<file path="config.mk">
export PLATFORM = asap7
export DESIGN_NAME = seq_detector_param_flat
export DESIGN_NICKNAME = d
export VERILOG_FILES = /design/src/rtl/seq_detector_param_if.sv /design/src/rtl/seq_detector_param.sv /design/src/flat_wrapper.sv
export SDC_FILE = /design/constraint.sdc
export NUM_CORES = 1
export LEC_CHECK = 0
export BUFFER_PORTS_ARGS = -buffer_cell BUFx2_ASAP7_75t_R
export CORE_MARGIN = 2.5
export CORE_UTILIZATION = 43
export CORNER = BC
export DETAILED_ROUTE_END_ITERATION = 12
export GPL_ROUTABILITY_DRIVEN = 0
export PLACE_DENSITY = 0.69
export SYNTH_ARGS = -nofsm -noshare
export SYNTH_HDL_FRONTEND = slang
export SYNTH_SLANG_ARGS = --single-unit
</file>
<file path="constraint.sdc">
# times in ps, capacitances in fF
create_clock -name clk -period 320 [get_ports clk]
set_clock_uncertainty 15 [all_clocks]
set_input_delay 32 -clock clk [delete_from_list [all_inputs] [get_ports clk]]
set_output_delay 32 -clock clk [all_outputs]
set_load 5 [all_outputs]
</file>
<file path="src/rtl/seq_detector_param_if.sv">
// Serial pattern detector bus: bit stream, pattern load and counter control
// in, match pulse and saturating match counter out. The detector itself is
// the slave; whoever feeds the bit stream is the master.
interface seq_detector_param_if #(
  parameter int N     = 4,
  parameter int CNT_W = 8
);

  // Serial bit stream and its qualifier
  logic             en;
  logic             x;

  // Runtime pattern replacement
  logic             load;
  logic [N-1:0]     pattern;

  // Match counter control
  logic             cnt_clr;

  // Detector results
  logic             y;
  logic [CNT_W-1:0] match_cnt;
  logic             cnt_sat;

  modport master (
    output en,
    output x,
    output load,
    output pattern,
    output cnt_clr,
    input  y,
    input  match_cnt,
    input  cnt_sat
  );

  modport slave (
    input  en,
    input  x,
    input  load,
    input  pattern,
    input  cnt_clr,
    output y,
    output match_cnt,
    output cnt_sat
  );

endinterface

</file>
<file path="src/rtl/seq_detector_param.sv">
// Parameterised serial sequence detector.
// Bits arrive MSB-of-pattern first; each accepted bit is shifted into an
// N-bit history and compared, together with the history, against a
// runtime-loadable pattern. Matches can overlap or restart the search,
// the match indication is either a registered Moore pulse or a
// combinational Mealy strobe, and matches are tallied in a saturating
// counter that can be cleared synchronously.
module seq_detector_param #(
  parameter int             N        = 4,
  parameter logic [N-1:0]   PAT_INIT = N'(4'b0110),
  parameter int             OVERLAP  = 1,
  parameter int             MOORE    = 1,
  parameter int             CNT_W    = 8
) (
  input  logic                 clk,
  input  logic                 rst,
  seq_detector_param_if.slave  bus
);

  // Fill counts 0..N, so it needs enough bits to hold N itself.
  localparam int               FILL_W    = $clog2(N + 1);
  localparam logic [FILL_W-1:0] FILL_FULL = FILL_W'(N);
  // A match needs N-1 earlier bits in the history plus the current one.
  localparam logic [FILL_W-1:0] FILL_ARM  = FILL_W'(N - 1);
  localparam logic [CNT_W-1:0]  CNT_MAX   = {CNT_W{1'b1}};

  // Increment that sticks at all-ones instead of wrapping to zero.
  function automatic logic [CNT_W-1:0] sat_inc(input logic [CNT_W-1:0] v);
    if (v == CNT_MAX) begin
      return v;
    end
    return v + 1'b1;
  endfunction

  // Fill counter step that stops once a full pattern's worth is held.
  function automatic logic [FILL_W-1:0] fill_inc(input logic [FILL_W-1:0] f);
    if (f == FILL_FULL) begin
      return f;
    end
    return f + 1'b1;
  endfunction

  logic [N-1:0]      pat_reg;
  logic [N-1:0]      hist;
  logic [FILL_W-1:0] fill;
  logic [CNT_W-1:0]  match_cnt;
  logic              y_reg;

  logic              accept;
  logic [N-1:0]      hist_nxt;
  logic              armed;
  logic              match;
  logic              y_mealy;

  // A load in the same cycle as a valid bit discards that bit.
  assign accept   = bus.en & ~bus.load;

  // History as it would look with the current bit shifted in; the bit that
  // falls off the top is the one that no longer takes part in a compare.
  assign hist_nxt = (hist << 1) | {{(N-1){1'b0}}, bus.x};

  assign armed    = (fill >= FILL_ARM);
  assign match    = accept & armed & (hist_nxt == pat_reg);

  // Mealy strobe is forced low while reset is asserted.
  assign y_mealy  = rst & bus.en & match;

  assign bus.y         = (MOORE != 0) ? y_reg : y_mealy;
  assign bus.match_cnt = match_cnt;
  assign bus.cnt_sat   = (match_cnt == CNT_MAX);

  // Pattern register: reset to the build-time pattern, replaced on load.
  always_ff @(posedge clk or negedge rst) begin
    if (!rst) begin
      pat_reg <= PAT_INIT;
    end else if (bus.load) begin
      pat_reg <= bus.pattern;
    end
  end

  // Bit history: cleared on load, shifts only on accepted bits.
  always_ff @(posedge clk or negedge rst) begin
    if (!rst) begin
      hist <= '0;
    end else if (bus.load) begin
      hist <= '0;
    end else if (accept) begin
      hist <= hist_nxt;
    end
  end

  // Fill counter: how many valid history bits back a compare. Without
  // overlap a match empties it so the matching bit is never reused.
  always_ff @(posedge clk or negedge rst) begin
    if (!rst) begin
      fill <= '0;
    end else if (bus.load) begin
      fill <= '0;
    end else if (accept) begin
      if (match && (OVERLAP == 0)) begin
        fill <= '0;
      end else begin
        fill <= fill_inc(fill);
      end
    end
  end

  // Registered match pulse: high for the one cycle after a matching bit.
  always_ff @(posedge clk or negedge rst) begin
    if (!rst) begin
      y_reg <= 1'b0;
    end else if (bus.load) begin
      y_reg <= 1'b0;
    end else begin
      y_reg <= match;
    end
  end

  // Saturating match counter; a clear overrides a coincident match and a
  // pattern load leaves the tally untouched.
  always_ff @(posedge clk or negedge rst) begin
    if (!rst) begin
      match_cnt <= '0;
    end else if (bus.cnt_clr) begin
      match_cnt <= '0;
    end else if (match) begin
      match_cnt <= sat_inc(match_cnt);
    end
  end

endmodule
</file>
<file path="src/flat_wrapper.sv">
// flat-port wrapper written by rule: the top's interface ports become plain ports
module seq_detector_param_flat 
#(
  parameter int             N        = 4,
  parameter logic [N-1:0]   PAT_INIT = N'(4'b0110),
  parameter int             OVERLAP  = 1,
  parameter int             MOORE    = 1,
  parameter int             CNT_W    = 8
)
  (clk, rst, bus_en, bus_x, bus_load, bus_pattern, bus_cnt_clr, bus_y, bus_match_cnt, bus_cnt_sat);
  seq_detector_param_if #(.N(N), .CNT_W(CNT_W)) bus_i ();
  input  logic clk;
  input  logic rst;
  input wire logic [$bits(bus_i.en)-1:0] bus_en;
  input wire logic [$bits(bus_i.x)-1:0] bus_x;
  input wire logic [$bits(bus_i.load)-1:0] bus_load;
  input wire logic [$bits(bus_i.pattern)-1:0] bus_pattern;
  input wire logic [$bits(bus_i.cnt_clr)-1:0] bus_cnt_clr;
  output wire logic [$bits(bus_i.y)-1:0] bus_y;
  output wire logic [$bits(bus_i.match_cnt)-1:0] bus_match_cnt;
  output wire logic [$bits(bus_i.cnt_sat)-1:0] bus_cnt_sat;
  assign bus_i.en = bus_en;
  assign bus_i.x = bus_x;
  assign bus_i.load = bus_load;
  assign bus_i.pattern = bus_pattern;
  assign bus_i.cnt_clr = bus_cnt_clr;
  assign bus_y = bus_i.y;
  assign bus_match_cnt = bus_i.match_cnt;
  assign bus_cnt_sat = bus_i.cnt_sat;
  seq_detector_param #(.N(N), .PAT_INIT(PAT_INIT), .OVERLAP(OVERLAP), .MOORE(MOORE), .CNT_W(CNT_W)) u_core (.clk(clk), .rst(rst), .bus(bus_i));
endmodule
</file>
==> out/results.tsv, run 1 <==
metric	value	unit
run_status	finished clean	
max_stage_delay	54	ps
ys_seq_area_share	51.4	%
wl_per_cell	1.52	um
numCtsBuffers	3	
synth.most_common_cell	DFFASRHQNx1	
fillers	169	
grt_pass1_wl	442	um
crit_family	simple AND/OR/NAND/NOR gates	
grt_pass1_vias	887	
fin_util	60.5	%
n_antenna_cell	0	
vias	1001	
intPower	0.107	mW
finalSetupViolCount	0	
drc_errors	0	
dr.pass1.iters	3	
sw_frac_of_total	29.0	%
drv_cap	0	
hold_path_class	primary input to register	
yosys_warnings	1	
holdBufCountCts	10	
comb_power_share	16.9	%
clockBufferDepth	2	
area.growth.synth_to_final	32.3	%
synth.distinct_cells	21	
syn_area	14.0	um^2
cp-end-kind	register	
critPathBufInv	0	
grt_usage	3.08	%
power_leakage	8.41	nW
ys.flop_type	DFFASRHQNx1	
cts_resized	0	
synth_top_area_share	51.4	%
synthTopCellsByArea	DFFASRHQNx1 51%, INVx1 5.3%, OA211x2 5.0%, XNOR2x2 4.6%, AO21x1 3.7%	
drv_slew	0	
cp_data_required_time	326	ps
slowest_stage	DFFASRHQNx1	
initial_utilization	45.8	%
async_reset_ff_share	100	%
io_buffers	19	
die_height	10.7	um
pwr-share-clk	41.2	%
largest_reg_flops	8	
path_cells	XOR2x2, OR4x1, OR5x1, XNOR2x2, AND2x2	
ir_drop	3670	uV
setup_tns	0	ps
io_pins	20	
routed_wl	280	um
ant_nets	0	
dp_hpwl	213	um
drive_above_1_share	38.9	%
clock_sinks	19	
synth-seq-cells	19	
synth_commonest_cells	19 x DFFASRHQNx1, 17 x INVx1, 6 x AO21x1, 6 x NOR2x1, 6 x OA211x2	
fin_crit_sh	68.2	%
grt_setup_unrepaired	no	
rows	20	
syn-instance-count	93	
p_per_area	8110	nW/um^2
clkLatencyLatePin	34	ps
syn_area_per_cell	0.151	um^2
viasPerCell	5.44	
drt_iter0_markers	36	
cp_max_fo	4	
finalNetCount	155	
cp-start-kind	register	
grt_max_degree	16	
fin_crit	218	ps
coreArea	30.6	um^2
die_area	115	um^2
die_w	10.7	um
cts_tree	built	
yosys.area.top_type	DFFASRHQNx1	
slew_headroom	83.3	%
grt-ovfl-total	0	
h-tree-depth	1	
max_freq	4580	MHz
switchingPower	0.0436	mW
clk_pin_slew	25	ps
cts-root-buf	BUFx2	
arrival	225	ps
power_frac_seq	41.9	%
cts_setup_buffers	0	
tightestPinTransition	53.5	ps
finalHoldViolCount	0	
crit_type	register to register	
[layout by cell type, fill, tap and decap left out]
cell type    instances
AO21x1               6
OA211x2              6
TIEHIx1             19
OAI21x1              2
AOI211x1             1
NOR2x1               6
XNOR2x2              4
AOI21x1              1
AND3x1               3
DFFASRHQNx1         19
AND2x2               3
BUFx12               1
INVx1               17
NOR3x1               2
OR2x2                2
OR3x1                5
OR4x1                3
BUFx2               33
NAND2x1              3
XOR2x2               3
OR5x1                1
OA21x2               4
[layer usage]
| metal | vias to the layer above | wire, um | global-route usage (%) |
|---|---|---|---|
| M7 | - | 0 | 0 |
| M6 | 0 | 0 | 0 |
| M5 | 0 | 14 | 1.19 |
| M4 | 16 | 28 | 1.57 |
| M3 | 58 | 136 | 6.18 |
| M2 | 539 | 99 | 6.09 |
| M1 | 388 | - | - |
[cell type report]
cell class	instances	area, um^2	area share, %
inverters	17	0.744	4.01
tie cells	19	0.831	4.48
well taps	40	1.17	6.29
multi-input cells	55	5.95	32.1
repair buffers	30	2.19	11.8
clock buffers	4	0.452	2.44
flip-flops and latches	19	7.20	38.9
[cells by family after synthesis]
kind of cell / Yosys count / share of synthesized area (%)
flip-flops: 19 / 51.4
AO/OA/AOI/OAI: 20 / 15.4
buffers and inverters: 18 / 5.83
XOR/XNOR: 7 / 8.01
other: 1 / 0.312
AND/OR/NAND/NOR: 28 / 19.0
[stage by stage]
stage	std cells	worst slack (ps)	cell area (um^2)	power, mW	hold slack, ps
2_1_floorplan	111	112	14.8	0.0809	-8.79
3_3_place_gp	169	109	17.3	0.0868	26.3
3_5_place_dp	169	107	17.3	0.0871	26.2
4_1_cts	183	102	18.5	0.151	0.949
5_1_grt	184	97.1	18.5	0.155	2.48
6_report	184	102	18.5	0.150	3.86
[power groups by stage]
| stage | Sequential, mW | Clock, mW | Combinational (mW) |
|---|---|---|---|
| 6_report | 0.0629 | 0.0619 | 0.0255 |
| 3_3_place_gp | 0.0646 | 0 | 0.0222 |
| 5_1_grt | 0.0632 | 0.0649 | 0.0267 |
| 2_1_floorplan | 0.0643 | 0 | 0.0166 |
| 4_1_cts | 0.0629 | 0.0632 | 0.0251 |
| 3_5_place_dp | 0.0647 | 0 | 0.0224 |
[worst register-to-register path, stage delays in order (launching register included)]
cell	delay, ps
DFFASRHQNx1	54
XOR2x2	23
OR4x1	35
OR5x1	42
XNOR2x2	24
AND2x2	14
[path summary, 6_finish.rpt]
check,startpoint,to,slack (ps),depth (start not counted)
setup / recovery,u_core.hist[0],u_core.bus.match_cnt[2],102,5
hold / removal,bus_pattern[0],u_core.pat_reg[0],4,3
setup reg to reg,u_core.hist[0],u_core.bus.match_cnt[2],102,5
hold reg to reg,u_core.bus.match_cnt[7],u_core.bus.match_cnt[7],29,1
max in group asynchronous,rst,u_core.bus.match_cnt[3],241,4
min in group asynchronous,rst,u_core.bus.match_cnt[6],8,3
Note: power is estimated with default switching activity, not from simulation.
==> run 2, diff against run 1 <==
Clock period 320 ps to 230 ps, I/O delays scaled along.
==> out/results.tsv, run 2 (synthesized netlist as in run 1, its figures left out) <==
metric	value	unit	change
run_status	finished clean		unchanged
switchingPower	0.0600	mW	was 0.0436 mW
arrival	222	ps	was 225 ps
r2r_start	u_core.pat_reg[0]		was u_core.hist[0]
drive_above_1_share	42.1	%	was 38.9%
clockBufferDepth	2		unchanged
cp_data_required_time	236	ps	was 326 ps
cp_max_fo	4		unchanged
post_dp_cell_area	17.6	um^2	was 17.3 um^2
drc_errors	0		unchanged
dr.pass1.iters	4		was 3
grt_setup_unrepaired	no		unchanged
p_per_area	9880	nW/um^2	was 8110 nW/um^2
path_cells	XNOR2x2, OR4x1, OR5x1, XNOR2x2, AND2x2		was XOR2x2, OR4x1, OR5x1, XNOR2x2, AND2x2
coreArea	30.6	um^2	unchanged
clk_pin_slew	24	ps	was 25 ps
r2r_slack	14	ps	was 102 ps
clock_sinks	19		unchanged
die_w	10.7	um	unchanged
die_area	115	um^2	unchanged
ir_drop	5510	uV	was 3670 uV
vias	976		was 1,001
io_pins	20		unchanged
die_height	10.7	um	unchanged
pwr-share-clk	32.7	%	was 41.2%
ant_nets	0		unchanged
initial_utilization	45.8	%	unchanged
grt_max_degree	20		was 16
max_freq	4630	MHz	was 4580 MHz
fin_crit	216	ps	was 218 ps
grt_pass1_wl	428	um	was 442 um
power_frac_seq	46.2	%	was 41.9%
cp-end-kind	register		unchanged
final_cell_area	19.0	um^2	was 18.5 um^2
cp-start-kind	register		unchanged
grt_usage	2.98	%	was 3.08%
drt_iter0_markers	33		was 36
layout_commonest_cell	BUFx2		unchanged
timing.critical_path.mode_cell	XNOR2x2		
drv_slew	0		unchanged
drv_cap	0		unchanged
dp_hpwl	210	um	was 213 um
cts_setup_buffers	0		unchanged
clkLatencyLatePin	34	ps	about the same
r2r-end	u_core.bus.match_cnt[2]		unchanged
cts-root-buf	BUFx2		unchanged
intPower	0.128	mW	was 0.107 mW
fin_crit_sh	93.8	%	was 68.2%
grt_pass1_vias	903		was 887
finalHoldViolCount	0		unchanged
h-tree-depth	1		unchanged
routed_wl	268	um	was 280 um
slowest_stage	DFFASRHQNx1		unchanged
setup_tns	0	ps	unchanged
cts_resized	0		unchanged
largest_reg_flops	8		unchanged
tightestPinTransition	63.3	ps	was 53.5 ps
numCtsBuffers	3		unchanged
max_stage_delay	49	ps	was 54 ps
area.growth.synth_to_final	35.7	%	was 32.3%
sw_frac_of_total	32.0	%	was 29.0%
rows	20		unchanged
grt-ovfl-total	0		unchanged
power_leakage	8.73	nW	was 8.41 nW
finalNetCount	163		was 155
comb_power_share	21.1	%	was 16.9%
hold_path_class	primary input to async pin		was primary input to register
cts_tree	built		unchanged
n_antenna_cell	0		unchanged
io_buffers	19		unchanged
ff2ff_path_depth	5		unchanged
most-common-layout-cells	38 x BUFx2, 19 x DFFASRHQNx1, 19 x TIEHIx1, 17 x INVx1		was 33 x BUFx2, 19 x DFFASRHQNx1, 19 x TIEHIx1, 17 x INVx1
crit_start	u_core.pat_reg[0]		was u_core.hist[0]
finalSetupViolCount	0		unchanged
crit_type	register to register		unchanged
slew_headroom	80.2	%	was 83.3%
wl_per_cell	1.40	um	was 1.52 um
viasPerCell	5.08		was 5.44
run 2: metrics by stage:
stage / total power [mW] / setup slack (ps) / std cells / hold WS, ps / util [%]
after CTS: 0.188 / 14.9 / 192 / 2.50 / 62.1
after global placement: 0.123 / 19.7 / 173 / 17.4 / 57.6
after floorplan: 0.113 / 21.6 / 111 / -17.8 / -
after global routing: 0.194 / 12.4 / 192 / 1.30 / 62.1
after detailed placement: 0.123 / 18.9 / 173 / 17.4 / 57.6
final: 0.188 / 14.1 / 192 / 0.820 / 62.1
run 2: how the worst max path moves through the flow:
stage	end
finish	u_core.bus.match_cnt[2]
global route	u_core.bus.match_cnt[2]
CTS	u_core.bus.match_cnt[2]
detailed placement	u_core.bus.match_cnt[2]
global placement	u_core.bus.match_cnt[2]
floorplan	u_core.bus.match_cnt[2]
run 2: power groups by stage:
| stage | registers (mW) | logic, mW | clock network [mW] |
|---|---|---|---|
| after floorplan | 0.0895 | 0.0230 | 0 |
| after global placement | 0.0892 | 0.0339 | 0 |
| after detailed placement | 0.0893 | 0.0340 | 0 |
| after CTS | 0.0868 | 0.0396 | 0.0616 |
| after global routing | 0.0871 | 0.0418 | 0.0650 |
| final | 0.0868 | 0.0397 | 0.0614 |
run 2: layer usage:
| layer | routed length (um) | track usage (%) | up-vias |
|---|---|---|---|
| M7 | 0 | 0 | - |
| M4 | 15 | 1.07 | 12 |
| M1 | - | - | 404 |
| M6 | 0 | 0 | 0 |
| M2 | 110 | 6.69 | 525 |
| M3 | 131 | 5.37 | 35 |
| M5 | 10 | 1.44 | 0 |
run 2: critical path: cells and delay by family, from the launching register on:
family	cells	cell delay (ps)
flip-flops	1	49
AND/OR/NAND/NOR	3	88
XOR/XNOR	2	51
run 2: final cells by class:
cell class              count  area [um^2]
clock buffers               4        0.292
repair buffers             38         2.83
fillers                   167         11.6
flip-flops and latches     19         7.20
inverters                  17        0.744
multi-input cells          55         5.95
tie cells                  19        0.831
well taps                  40         1.17
run 2: timing repair:
item | 4_1_cts | 5_1_grt
hold buffers | 15 | 0
hold endpoints to repair | 31 | 0
setup endpoints to repair | 0 | 0
